===== config.mk =====
export PLATFORM = ihp-sg13g2
export DESIGN_NAME = imem_loader
export DESIGN_NICKNAME = d
export VERILOG_FILES = /design/src/rtl/imem_loader_pkg.sv /design/src/rtl/imem_loader_gap_timer.sv /design/src/rtl/imem_loader.sv
export SDC_FILE = /design/constraint.sdc
export NUM_CORES = 1
export LEC_CHECK = 0
export BUFFER_PORTS_ARGS = -buffer_cell sg13g2_buf_2
export CORE_MARGIN = 22
export CORE_UTILIZATION = 30
export CTS_BUF_LIST = sg13g2_buf_16
export CTS_CLUSTER_DIAMETER = 200
export DETAILED_ROUTE_END_ITERATION = 7
export PLACE_DENSITY_LB_ADDON = 0.25
export SYNTH_ARGS = -nofsm -noshare
export SYNTH_HDL_FRONTEND = slang
export SYNTH_HIERARCHICAL = 1
export SYNTH_SLANG_ARGS = --single-unit

===== constraint.sdc =====
create_clock -name clk -period 2.5 [get_ports clk]
set_input_delay 0.75 -clock clk [delete_from_list [all_inputs] [get_ports clk]]
set_output_delay 0.75 -clock clk [all_outputs]
set_load 0.01 [all_outputs]

===== src/rtl/imem_loader_pkg.sv =====
// Shared definitions for the instruction-memory boot loader: state encodings,
// abort codes and the running checksum helper.
package imem_loader_pkg;

   typedef enum logic [2:0] {
      ST_IDLE   = 3'd0,
      ST_LEN_LO = 3'd1,
      ST_LEN_HI = 3'd2,
      ST_DATA   = 3'd3,
      ST_CSUM   = 3'd4,
      ST_DONE   = 3'd5,
      ST_ERR    = 3'd6
   } state_e;

   localparam logic [1:0] ERR_NONE    = 2'd0;
   localparam logic [1:0] ERR_LEN     = 2'd1;
   localparam logic [1:0] ERR_CSUM    = 2'd2;
   localparam logic [1:0] ERR_TIMEOUT = 2'd3;

   function automatic logic [7:0] csum_fold(input logic [7:0] acc, input logic [7:0] b);
      return acc ^ b;
   endfunction

endpackage


===== src/rtl/imem_loader_gap_timer.sv =====
// Idle-gap watchdog: counts cycles without an accepted byte while a frame is open.
// expired is raised during the TIMEOUT-th consecutive idle cycle.
module gap_timer #(
   parameter int TIMEOUT = 1000
) (
   input  logic clk,
   input  logic rst,
   input  logic clear,
   input  logic en,
   output logic expired
);

   localparam int CNT_W = (TIMEOUT > 1) ? $clog2(TIMEOUT) : 1;
   localparam logic [CNT_W-1:0] LAST = CNT_W'(TIMEOUT - 1);

   logic [CNT_W-1:0] count_r;

   // Idle-cycle counter, saturating at the expiry value
   always_ff @(posedge clk or posedge rst) begin
      if (rst) begin
         count_r <= {CNT_W{1'b0}};
      end else if (clear) begin
         count_r <= {CNT_W{1'b0}};
      end else if (en && (count_r != LAST)) begin
         count_r <= count_r + CNT_W'(1);
      end
   end

   assign expired = en && (count_r == LAST);

endmodule


===== src/rtl/imem_loader.sv =====
// Boot loader: receives a length-prefixed, XOR-checksummed byte frame and writes
// the payload into instruction memory from address 0, releasing the core on success.
module imem_loader
   import imem_loader_pkg::*;
#(
   parameter int ADDR_W  = 10,
   parameter int TIMEOUT = 1000
) (
   input  logic              clk,
   input  logic              rst,
   input  logic              start,
   input  logic              in_valid,
   input  logic [7:0]        in_byte,
   output logic              in_ready,
   output logic              imem_we,
   output logic [ADDR_W-1:0] imem_addr,
   output logic [7:0]        imem_data,
   output logic [ADDR_W:0]   bytes_loaded,
   output logic              load_done,
   output logic              load_err,
   output logic [1:0]        err_code,
   output logic              cpu_run
);

   localparam logic [16:0]   CAPACITY = 17'(2 ** ADDR_W);
   localparam logic [ADDR_W:0] CNT_ONE = (ADDR_W + 1)'(1);

   state_e              state_r, state_nxt_s;
   logic [7:0]          len_lo_r, len_lo_nxt_s;
   logic [ADDR_W:0]     len_r, len_nxt_s;
   logic [ADDR_W:0]     count_r, count_nxt_s, count_inc_s;
   logic [7:0]          csum_r, csum_nxt_s;
   logic [1:0]          err_r, err_nxt_s;
   logic                we_r, we_nxt_s;
   logic [ADDR_W-1:0]   addr_r, addr_nxt_s;
   logic [7:0]          data_r, data_nxt_s;
   logic                done_r, fail_r, run_r;
   logic [15:0]         len_full_s;
   logic                in_frame_s, accept_s, expired_s;

   assign in_frame_s  = (state_r == ST_LEN_LO) || (state_r == ST_LEN_HI) ||
                        (state_r == ST_DATA)   || (state_r == ST_CSUM);
   assign accept_s    = in_valid && in_frame_s;
   assign len_full_s  = {in_byte, len_lo_r};
   assign count_inc_s = count_r + CNT_ONE;

   gap_timer #(.TIMEOUT(TIMEOUT)) u_gap_timer (
      .clk     (clk),
      .rst     (rst),
      .clear   (accept_s || !in_frame_s),
      .en      (in_frame_s),
      .expired (expired_s)
   );

   // Next-state and datapath decode; an accept always beats a same-cycle timeout
   always_comb begin
      state_nxt_s  = state_r;
      len_lo_nxt_s = len_lo_r;
      len_nxt_s    = len_r;
      count_nxt_s  = count_r;
      csum_nxt_s   = csum_r;
      err_nxt_s    = err_r;
      we_nxt_s     = 1'b0;
      addr_nxt_s   = addr_r;
      data_nxt_s   = data_r;
      case (state_r)
         ST_IDLE, ST_DONE, ST_ERR: begin
            if (start) begin
               state_nxt_s  = ST_LEN_LO;
               len_lo_nxt_s = 8'h00;
               len_nxt_s    = {(ADDR_W + 1){1'b0}};
               count_nxt_s  = {(ADDR_W + 1){1'b0}};
               csum_nxt_s   = 8'h00;
               err_nxt_s    = ERR_NONE;
            end else begin
               state_nxt_s  = state_r;
            end
         end
         ST_LEN_LO: begin
            if (accept_s) begin
               len_lo_nxt_s = in_byte;
               state_nxt_s  = ST_LEN_HI;
            end else if (expired_s) begin
               state_nxt_s  = ST_ERR;
               err_nxt_s    = ERR_TIMEOUT;
            end else begin
               state_nxt_s  = ST_LEN_LO;
            end
         end
         ST_LEN_HI: begin
            if (accept_s) begin
               len_nxt_s = len_full_s[ADDR_W:0];
               if ({1'b0, len_full_s} > CAPACITY) begin
                  state_nxt_s = ST_ERR;
                  err_nxt_s   = ERR_LEN;
               end else if (len_full_s == 16'h0000) begin
                  state_nxt_s = ST_CSUM;
               end else begin
                  state_nxt_s = ST_DATA;
               end
            end else if (expired_s) begin
               state_nxt_s = ST_ERR;
               err_nxt_s   = ERR_TIMEOUT;
            end else begin
               state_nxt_s = ST_LEN_HI;
            end
         end
         ST_DATA: begin
            if (accept_s) begin
               we_nxt_s    = 1'b1;
               addr_nxt_s  = count_r[ADDR_W-1:0];
               data_nxt_s  = in_byte;
               csum_nxt_s  = csum_fold(csum_r, in_byte);
               count_nxt_s = count_inc_s;
               if (count_inc_s == len_r) begin
                  state_nxt_s = ST_CSUM;
               end else begin
                  state_nxt_s = ST_DATA;
               end
            end else if (expired_s) begin
               state_nxt_s = ST_ERR;
               err_nxt_s   = ERR_TIMEOUT;
            end else begin
               state_nxt_s = ST_DATA;
            end
         end
         ST_CSUM: begin
            if (accept_s) begin
               if (in_byte == csum_r) begin
                  state_nxt_s = ST_DONE;
               end else begin
                  state_nxt_s = ST_ERR;
                  err_nxt_s   = ERR_CSUM;
               end
            end else if (expired_s) begin
               state_nxt_s = ST_ERR;
               err_nxt_s   = ERR_TIMEOUT;
            end else begin
               state_nxt_s = ST_CSUM;
            end
         end
         default: begin
            state_nxt_s = ST_IDLE;
         end
      endcase
   end

   // State, counters, write port and status flags
   always_ff @(posedge clk or posedge rst) begin
      if (rst) begin
         state_r  <= ST_IDLE;
         len_lo_r <= 8'h00;
         len_r    <= {(ADDR_W + 1){1'b0}};
         count_r  <= {(ADDR_W + 1){1'b0}};
         csum_r   <= 8'h00;
         err_r    <= ERR_NONE;
         we_r     <= 1'b0;
         addr_r   <= {ADDR_W{1'b0}};
         data_r   <= 8'h00;
         done_r   <= 1'b0;
         fail_r   <= 1'b0;
         run_r    <= 1'b0;
      end else begin
         state_r  <= state_nxt_s;
         len_lo_r <= len_lo_nxt_s;
         len_r    <= len_nxt_s;
         count_r  <= count_nxt_s;
         csum_r   <= csum_nxt_s;
         err_r    <= err_nxt_s;
         we_r     <= we_nxt_s;
         addr_r   <= addr_nxt_s;
         data_r   <= data_nxt_s;
         done_r   <= (state_nxt_s == ST_DONE);
         fail_r   <= (state_nxt_s == ST_ERR);
         run_r    <= (state_nxt_s == ST_DONE);
      end
   end

   assign in_ready     = in_frame_s;
   assign imem_we      = we_r;
   assign imem_addr    = addr_r;
   assign imem_data    = data_r;
   assign bytes_loaded = count_r;
   assign load_done    = done_r;
   assign load_err     = fail_r;
   assign err_code     = err_r;
   assign cpu_run      = run_r;

endmodule


==> out/metrics.yaml, run 1 <==
run_status:
  outcome: "finished with violations"
  violations: "fanout limit"
clock_tree:
  cts_setup_buffers: 0
  htreeDepth: 4
  post_cts_resized: 0
  path_clk_slew_ns: 0.02
  insertion_delay_ns: 0.22
  cts.sinks: 74
  cts_max_path_buffers: 2
  cts_root_buf: "buf_16"
  cts_inserted_buffers: 17
  hold_buffers: 0
  cts_tree: "built"
timing:
  whs_ns: 0.284
  drv_fanout: 1
  final.min_clock_period_ns: 1.93
  setup_viol: 0
  final.setup.tns_ns: 0
  fmax_mhz: 517
  post-route-period-util_pct: 77.4
  rsz0062_at_grt: "false"
  relSlewSlack_pct: 77.0
  tightest_slew_ns: 0.576
  layout_setup_ws_ns: 0.566
  slew_viol_final: 0
  hold_violations: 0
  fin_skew_ns: 0.00739
power:
  clockPowerShare_pct: 30.3
  power_density_nw_per_um2: 539
  p_leak_nw: 1020
  swShare_pct: 24.8
  ir_worst_vdd_uv: 4450
  power_frac_comb_pct: 22.6
  internal-power_mw: 3.46
  seqPwrFrac_pct: 47.1
  power.net_switching_mw: 1.14
route:
  via_per_inst: 6.16
  drc_errors: 0
  via_count: 3287
  drt-initial-drc-count: 155
  finalWirelength_microns: 14100
  post_drt_wl_per_cell_microns: 26.3
  drtPass1Iterations: 7
  drt.antenna.violating_nets: 0
floorplan:
  die_w_microns: 200
  start_util_pct: 30.3
  core_area_sq_um: 24100
  n_tap_cell: 0
  row_count: 41
  io_pins: 48
  die_h_microns: 200
  die-area_sq_um: 40000
global_route:
  grt_max_degree: 17
  use_metal3_pct: 7.58
  grt_busiest_layer: "Metal2"
  metal4_usage_pct: 0
  gr-total-overflow: 0
  use_metal2_pct: 12.6
  grt_antenna_before_repair: 0
  grt_first_pass_wirelength_microns: 22200
  track_usage_pct: 4.91
  grt_pass1_vias: 3350
yosys:
  syn-num-nets: 458
  netlist_instances: 446
  ys.flop_type: "dfrbpq_1"
  yosysSeqAreaShare_pct: 49.7
  ys_warn_count: 4
  ys_types: 36
  syn_area_sq_um: 7290
  syn_avg_cell_area_sq_um: 16.4
  synth_seq_cells: 74
finish:
  fin_nets: 542
  drive_gt1_share_pct: 14.2
  design_area_sq_um: 8550
  mostFrequentLayoutCells: "74 x dfrbpq_1, 65 x o21ai_1, 56 x nand2_1"
  final_common_cell: "dfrbpq_1"
  area_growth_pct: 17.2
  diodes: 0
  post-route-util_pct: 35.5
critical_path:
  r2r_slack_ns: 0.57
  crit_slowest_cell: "nor2b_1"
  path_max_fanout: 7
  worst-path-stages: 11
  arrival_ns: 2.02
  required_ns: 2.59
  slowest_delay_ns: 0.27
  end_kind: "register"
  rr_startpoint: "state_r[1]"
  cp.buffers_inverters: 1
  setup.worst_path.class: "reg2reg"
  path_cells: "o21ai_1 -> nor2b_1 -> nand4_1 -> buf_1 -> nor2b_1 -> nor2_1 -> a22oi_1 -> nor2_1 -> nor3_1 -> and2_1 -> o21ai_1"
  critPathTopFamily: "simple AND/OR/NAND/NOR gates"
  start_kind: "register"
  r2r-end: "state_r[0]"
  critPathCapture: "state_r[0]"
  r2r_cells: 11
  crit_start: "state_r[1]"
flow_run:
  drv_cap: 0
placement:
  port_buffers: 47
  pre_cts_slack_ns: 0.478
  place_area_sq_um: 7740
  dp_hpwl_microns: 10800
  gp_congestion: 0.486
worst_hold_path:
  hp-class: "reg2reg"
[kinds of logic after synthesis]
kind of cell              Yosys count  share of synthesized area (%)
muxes                              17                           4.23
AOI/OAI and AO/OA                  98                           13.0
xor gates and xnor gates           28                           5.57
DFF                                74                           49.7
buffers and inverters              47                           5.50
and+or+nand+nor                   182                           22.0
[per-stage QoR]
stage               std cells  power (mW)
floorplan                 446        2.91
global placement          511        3.22
detailed placement        511        3.24
CTS                       534        4.65
global route              534        4.83
finish                    534        4.61
[tightest hold or removal path, stage by stage, from the launching register on]
cell	delay, ns
dfrbpq_1	0.17
nand2_1	0.04
o21ai_1	0.04
[cell usage after synthesis, types with 2 or more instances]
master | n | area [sq um]
a21o_1 | 5 | 63.5
a21oi_1 | 18 | 163
a221oi_1 | 5 | 72.6
a22oi_1 | 4 | 43.4
and2_1 | 11 | 99.8
and4_1 | 2 | 29.0
buf_1 | 7 | 50.8
buf_2 | 8 | 72.6
buf_4 | 3 | 43.5
buf_8 | 2 | 47.2
dfrbpq_1 | 74 | 3630
inv_1 | 26 | 142
mux2_1 | 17 | 308
nand2_1 | 56 | 406
nand2b_1 | 11 | 99.8
nand3_1 | 11 | 99.8
nand3b_1 | 2 | 25.4
nand4_1 | 5 | 54.4
nor2_1 | 40 | 290
nor2_2 | 3 | 32.7
nor2b_1 | 9 | 81.6
nor3_1 | 11 | 99.8
nor3_2 | 3 | 49.0
nor4_1 | 8 | 87.1
nor4_2 | 3 | 65.3
o21ai_1 | 65 | 590
or2_1 | 2 | 18.1
xnor2_1 | 23 | 334
xor2_1 | 5 | 72.6
[worst min-delay path by stage]
stage                 startpoint           end  slack (ns)  depth (start not counted)
detailed placement  imem_addr[4]  imem_addr[4]        0.28                          2
global placement    imem_addr[8]  imem_addr[8]        0.28                          2
floorplan               len_r[9]      len_r[9]        0.27                          2
global route        imem_addr[4]  imem_addr[4]        0.30                          2
CTS                 imem_addr[4]  imem_addr[4]        0.29                          2
finish              imem_addr[4]  imem_addr[4]        0.28                          2
[power groups by stage]
| stage | sequential [mW] | clock [mW] | combinational [mW] |
|---|---|---|---|
| after floorplan | 2.16 | 0 | 0.753 |
| after global placement | 2.18 | 0 | 1.04 |
| after detailed placement | 2.19 | 0 | 1.06 |
| after CTS | 2.18 | 1.42 | 1.06 |
| after global routing | 2.20 | 1.47 | 1.17 |
| final | 2.17 | 1.40 | 1.04 |
[area by class of cell]
class,instances,area [sq um]
Clock buffer,17,771
Clock inverter,6,32.7
Fill cell,1550,15600
Inverter,26,142
Multi-Input combinational cell,325,3270
Sequential cell,74,3630
Timing Repair Buffer,86,709
[flip-flops by register name, summed over array words and instances (netlist names), 3 cells and up]
register,flops
bytes_loaded,11
csum_r,8
imem_addr,10
imem_data,8
len_lo_r,8
len_r,11
state_r,3
u_gap_timer/count_r,10
[routing by layer]
| layer | vias to the layer above | routed length [microns] |
|---|---|---|
| Metal5 | - | 0 |
| Metal4 | 0 | 318 |
| Metal3 | 43 | 6100 |
| Metal2 | 1488 | 7650 |
| Metal1 | 1756 | - |
(Power assumes the default switching activity.)
==> run 2: changes to the inputs <==
==> constraint.sdc (replaced) <==
create_clock -name clk -period 1.6 [get_ports clk]
set_input_delay 0.48 -clock clk [delete_from_list [all_inputs] [get_ports clk]]
set_output_delay 0.48 -clock clk [all_outputs]
set_load 0.01 [all_outputs]
==> out/metrics.yaml, run 2 (synthesis gave the netlist of run 1 again) <==
timing:
  setup_viol: 0
  final.min_clock_period_ns: 1.46
  fin_skew_ns: 0.00801
  hold_violations: 0
  tightest_slew_ns: 0.302
  rsz0062_at_grt: "false"
  drv_fanout: 1
  post-route-period-util_pct: 91.3
  final.setup.tns_ns: 0
  slew_viol_final: 0
  fmax_mhz: 684
  relSlewSlack_pct: 88.0
  whs_ns: 0.283
  layout_setup_ws_ns: 0.139
clock_tree:
  cts_root_buf: "buf_16"
  cts_tree: "built"
  cts_inserted_buffers: 17
  cts_max_path_buffers: 2
  cts.sinks: 74
  htreeDepth: 4
  path_clk_slew_ns: 0.02
  insertion_delay_ns: 0.21
critical_path:
  critPathCapture: "err_code[0]"
  rr_startpoint: "state_r[1]"
  start_kind: "register"
  r2r_cells: 8
  r2r_slack_ns: 0.14
  setup.worst_path.class: "reg2reg"
  arrival_ns: 1.53
  crit_start: "state_r[1]"
  r2r-end: "err_code[0]"
  end_kind: "register"
  path_max_fanout: 8
  required_ns: 1.67
route:
  drc_errors: 0
  drt.antenna.violating_nets: 0
  finalWirelength_microns: 14200
  drtPass1Iterations: 4
  via_per_inst: 6.02
  post_drt_wl_per_cell_microns: 25.5
  drt-initial-drc-count: 141
  via_count: 3335
power:
  power_density_nw_per_um2: 828
  p_leak_nw: 1010
  ir_worst_vdd_uv: 13600
placement:
  port_buffers: 47
  dp_hpwl_microns: 11100
  pre_cts_slack_ns: 0.0159
  dp.cells: 529
  gp_congestion: 0.483
run_status:
  violations: "fanout limit"
  outcome: "finished with violations"
global_route:
  grt_pass1_vias: 3452
  grt_first_pass_wirelength_microns: 22500
  gr-total-overflow: 0
  track_usage_pct: 5.01
  grt_antenna_before_repair: 0
  grt_max_degree: 17
finish:
  fin_nets: 562
  drive_gt1_share_pct: 15.9
  multi_input_comb_area_sq_um: 3270
  fin_cells: 554
  mostFrequentLayoutCells: "74 x dfrbpq_1, 65 x o21ai_1, 56 x nand2_1"
  final_common_cell: "dfrbpq_1"
  ff_latch_area_sq_um: 3630
  nFillCells: 1541
  area_growth_pct: 19.6
  diodes: 0
flow_run:
  drv_cap: 0
floorplan:
  row_count: 41
  die_w_microns: 200
  die_h_microns: 200
  core_area_sq_um: 24100
  die-area_sq_um: 40000
  start_util_pct: 30.3
  io_pins: 48
  n_tap_cell: 0
worst_hold_path:
  min_path_cells: 2
  hp-class: "reg2reg"
[run 2: per-stage QoR]
| stage | area (sq um) | util (%) | total power, mW |
|---|---|---|---|
| 3_3_place_gp | 7910 | 32.8 | 5.08 |
| 4_1_cts | 8710 | 36.1 | 7.32 |
| 3_5_place_dp | 7910 | 32.8 | 5.10 |
| 2_1_floorplan | 7300 | - | 4.56 |
| 5_1_grt | 8720 | 36.2 | 7.60 |
| 6_report | 8720 | 36.2 | 7.23 |
[run 2: final cells by class]
| type | count | area share [%] |
|---|---|---|
| inverters | 26 | 1.64 |
| flip-flops and latches | 74 | 41.6 |
| repair buffers | 106 | 10.0 |
| clock buffers | 17 | 8.84 |
| multi-input cells | 325 | 37.5 |
| clock inverters | 6 | 0.374 |
[run 2: where the power goes]
group | internal [mW] | switching, mW
Combinational | 0.748 | 0.937
Clock | 1.54 | 0.633
Sequential | 3.16 | 0.207
Total | 5.45 | 1.78
[run 2: repair_timing]
action                                  4_1_cts  5_1_grt
endpoints found under the setup margin        0        4
setup buffers                                 0        2
endpoints found under the hold margin         0        0
hold buffers                                  0        0
gates resized for setup                       0        0
[run 2: how the worst min path moves through the flow]
| stage | to | from |
|---|---|---|
| 2_1_floorplan | len_r[9] | len_r[9] |
| 3_3_place_gp | imem_addr[4] | imem_addr[4] |
| 3_5_place_dp | imem_addr[8] | imem_addr[8] |
| 4_1_cts | imem_addr[8] | imem_addr[8] |
| 5_1_grt | imem_addr[4] | imem_addr[4] |
| 6_report | imem_addr[8] | imem_addr[8] |
[run 2: metal layers]
metal,share of wire (%),GRT usage (%),wire length [microns],vias to the layer above
Metal5,0.29,0,41,-
Metal4,2.1,0,299,3
Metal3,44,7.83,6180,35
Metal2,54,12.8,7630,1507
Metal1,-,-,-,1790
[run 2: worst max-delay path: stages (launching register included)]
cell and delay [ns]:
dfrbpq_1 0.21, buf_1 0.11, buf_1 0.15, nor2_1 0.13, nand3_1 0.19, nor4_1 0.23
a221oi_1 0.14, o21ai_1 0.08, a22oi_1 0.08
==> run 3: changes to the inputs <==
--- a/config.mk
+++ b/config.mk
@@ -12,6 +12,7 @@
 export CTS_CLUSTER_DIAMETER = 200
 export DETAILED_ROUTE_END_ITERATION = 7
 export PLACE_DENSITY_LB_ADDON = 0.25
+export SETUP_SLACK_MARGIN = 0.2
 export SYNTH_ARGS = -nofsm -noshare
 export SYNTH_HDL_FRONTEND = slang
 export SYNTH_HIERARCHICAL = 1
==> out/metrics.yaml, run 3 (synthesis gave the netlist of run 1 again) <==
power:
  swShare_pct: 25.2
  internal-power_mw: 5.58
  seqPwrFrac_pct: 45.2
  power.net_switching_mw: 1.87
  power_density_nw_per_um2: 826
  ir_worst_vdd_uv: 15800
  clockPowerShare_pct: 29.9
  power_frac_comb_pct: 24.9
  p_leak_nw: 986
critical_path:
  required_ns: 1.12
  r2r_cells: 9
  r2r-end: "cpu_run"
  arrival_ns: 0.94
  start_kind: "register"
  setup.worst_path.class: "reg2out"
  rr_startpoint: "state_r[0]"
  r2r_slack_ns: 0.23
  end_kind: "primary output"
  path_max_fanout: 6
run_status:
  violations: "fanout limit"
  outcome: "finished with violations"
timing:
  post-route-period-util_pct: 88.6
  hold_violations: 0
  tightest_slew_ns: 0.236
  whs_ns: 0.285
  final.min_clock_period_ns: 1.42
  final.setup.tns_ns: 0
  fmax_mhz: 705
  fin_skew_ns: 0.00411
  relSlewSlack_pct: 90.6
  drv_fanout: 1
  layout_setup_ws_ns: 0.182
  slew_viol_final: 0
  setup_viol: 0
  rsz0062_at_grt: "true"
worst_hold_path:
  min_to: "err_code[1]"
  hp-class: "reg2reg"
  min_path_cells: 2
  min_from: "err_code[1]"
global_route:
  track_usage_pct: 5.11
  grt_pass1_vias: 3595
  gr-total-overflow: 0
  grt_first_pass_wirelength_microns: 23100
  grt_antenna_before_repair: 0
  grt_max_degree: 17
floorplan:
  start_util_pct: 30.3
  row_count: 41
  n_tap_cell: 0
  die-area_sq_um: 40000
  die_w_microns: 200
  io_pins: 48
  die_h_microns: 200
  core_area_sq_um: 24100
finish:
  diodes: 0
  final_common_cell: "dfrbpq_1"
  fin_nets: 578
  area_growth_pct: 23.8
  design_area_sq_um: 9030
  post-route-util_pct: 37.5
  mostFrequentLayoutCells: "72 x dfrbpq_1, 66 x buf_2, 65 x o21ai_1"
  drive_gt1_share_pct: 20.0
clock_tree:
  cts_inserted_buffers: 17
  cts_root_buf: "buf_16"
  insertion_delay_ns: 0.21
  hold_buffers: 0
  cts_max_path_buffers: 2
  cts.sinks: 74
  cts_tree: "built"
  path_clk_slew_ns: 0.02
  htreeDepth: 4
route:
  via_per_inst: 5.95
  via_count: 3447
  drt-initial-drc-count: 144
  drtPass1Iterations: 4
  post_drt_wl_per_cell_microns: 25.4
  drt.antenna.violating_nets: 0
  drc_errors: 0
  finalWirelength_microns: 14700
placement:
  place_area_sq_um: 7960
  dp_hpwl_microns: 11100
  gp_congestion: 0.490
  port_buffers: 47
  pre_cts_slack_ns: 0.0194
flow_run:
  drv_cap: 0
==> run 3: how the worst max path moves through the flow <==
| stage | startpoint | endpoint | slack [ns] | cells after the start |
|---|---|---|---|---|
| 6_report | state_r[1] | in_ready | 0.18 | 6 |
| 5_1_grt | state_r[1] | in_ready | 0.10 | 6 |
| 4_1_cts | state_r[0] | load_err | 0.20 | 10 |
| 3_5_place_dp | in_byte[0] | cpu_run | 0.02 | 7 |
| 3_3_place_gp | in_byte[0] | cpu_run | 0.02 | 7 |
| 2_1_floorplan | state_r[0] | cpu_run | 0.09 | 11 |
==> run 3: metal layers <==
| layer | vias to the layer above | GRT usage, % | wire, microns |
|---|---|---|---|
| Metal1 | 1840 | - | - |
| Metal2 | 1561 | 12.4 | 7850 |
| Metal3 | 46 | 8.36 | 6630 |
| Metal4 | 0 | 0.113 | 208 |
| Metal5 | - | 0 | 0 |
==> run 3: power groups by stage <==
stage               sequential (mW)  clock, mW  combinational, mW
detailed placement             3.40          0               1.75
global placement               3.39          0               1.73
global route                   3.41       2.34               2.06
floorplan                      3.38          0               1.20
CTS                            3.38       2.27               1.78
finish                         3.37       2.23               1.86
==> run 3: cell type report <==
cell class | count | area, sq um
Timing Repair Buffer | 122 | 1070
Clock buffer | 17 | 771
Sequential cell | 74 | 3630
Inverter | 26 | 143
Clock inverter | 15 | 81.6
Fill cell | 1561 | 15100
Multi-Input combinational cell | 325 | 3330
==> run 3: per-stage QoR <==
step | std cells | power [mW]
final | 579 | 7.45
after global routing | 579 | 7.82
after floorplan | 446 | 4.58
after CTS | 568 | 7.43
after detailed placement | 531 | 5.14
after global placement | 531 | 5.12
==> run 3: repair_timing <==
item,in CTS,in global routing
gates resized for setup,6,20
pin swaps,4,16
endpoints found under the setup margin,38,51
setup buffers,5,11
==> run 3: critical path, stage by stage (launching register included) <==
cell and delay [ns]:
dfrbpq_1 0.17, buf_2 0.10, nor3_2 0.15, nor2b_2 0.06, buf_1 0.08, buf_8 0.08, buf_2 0.08
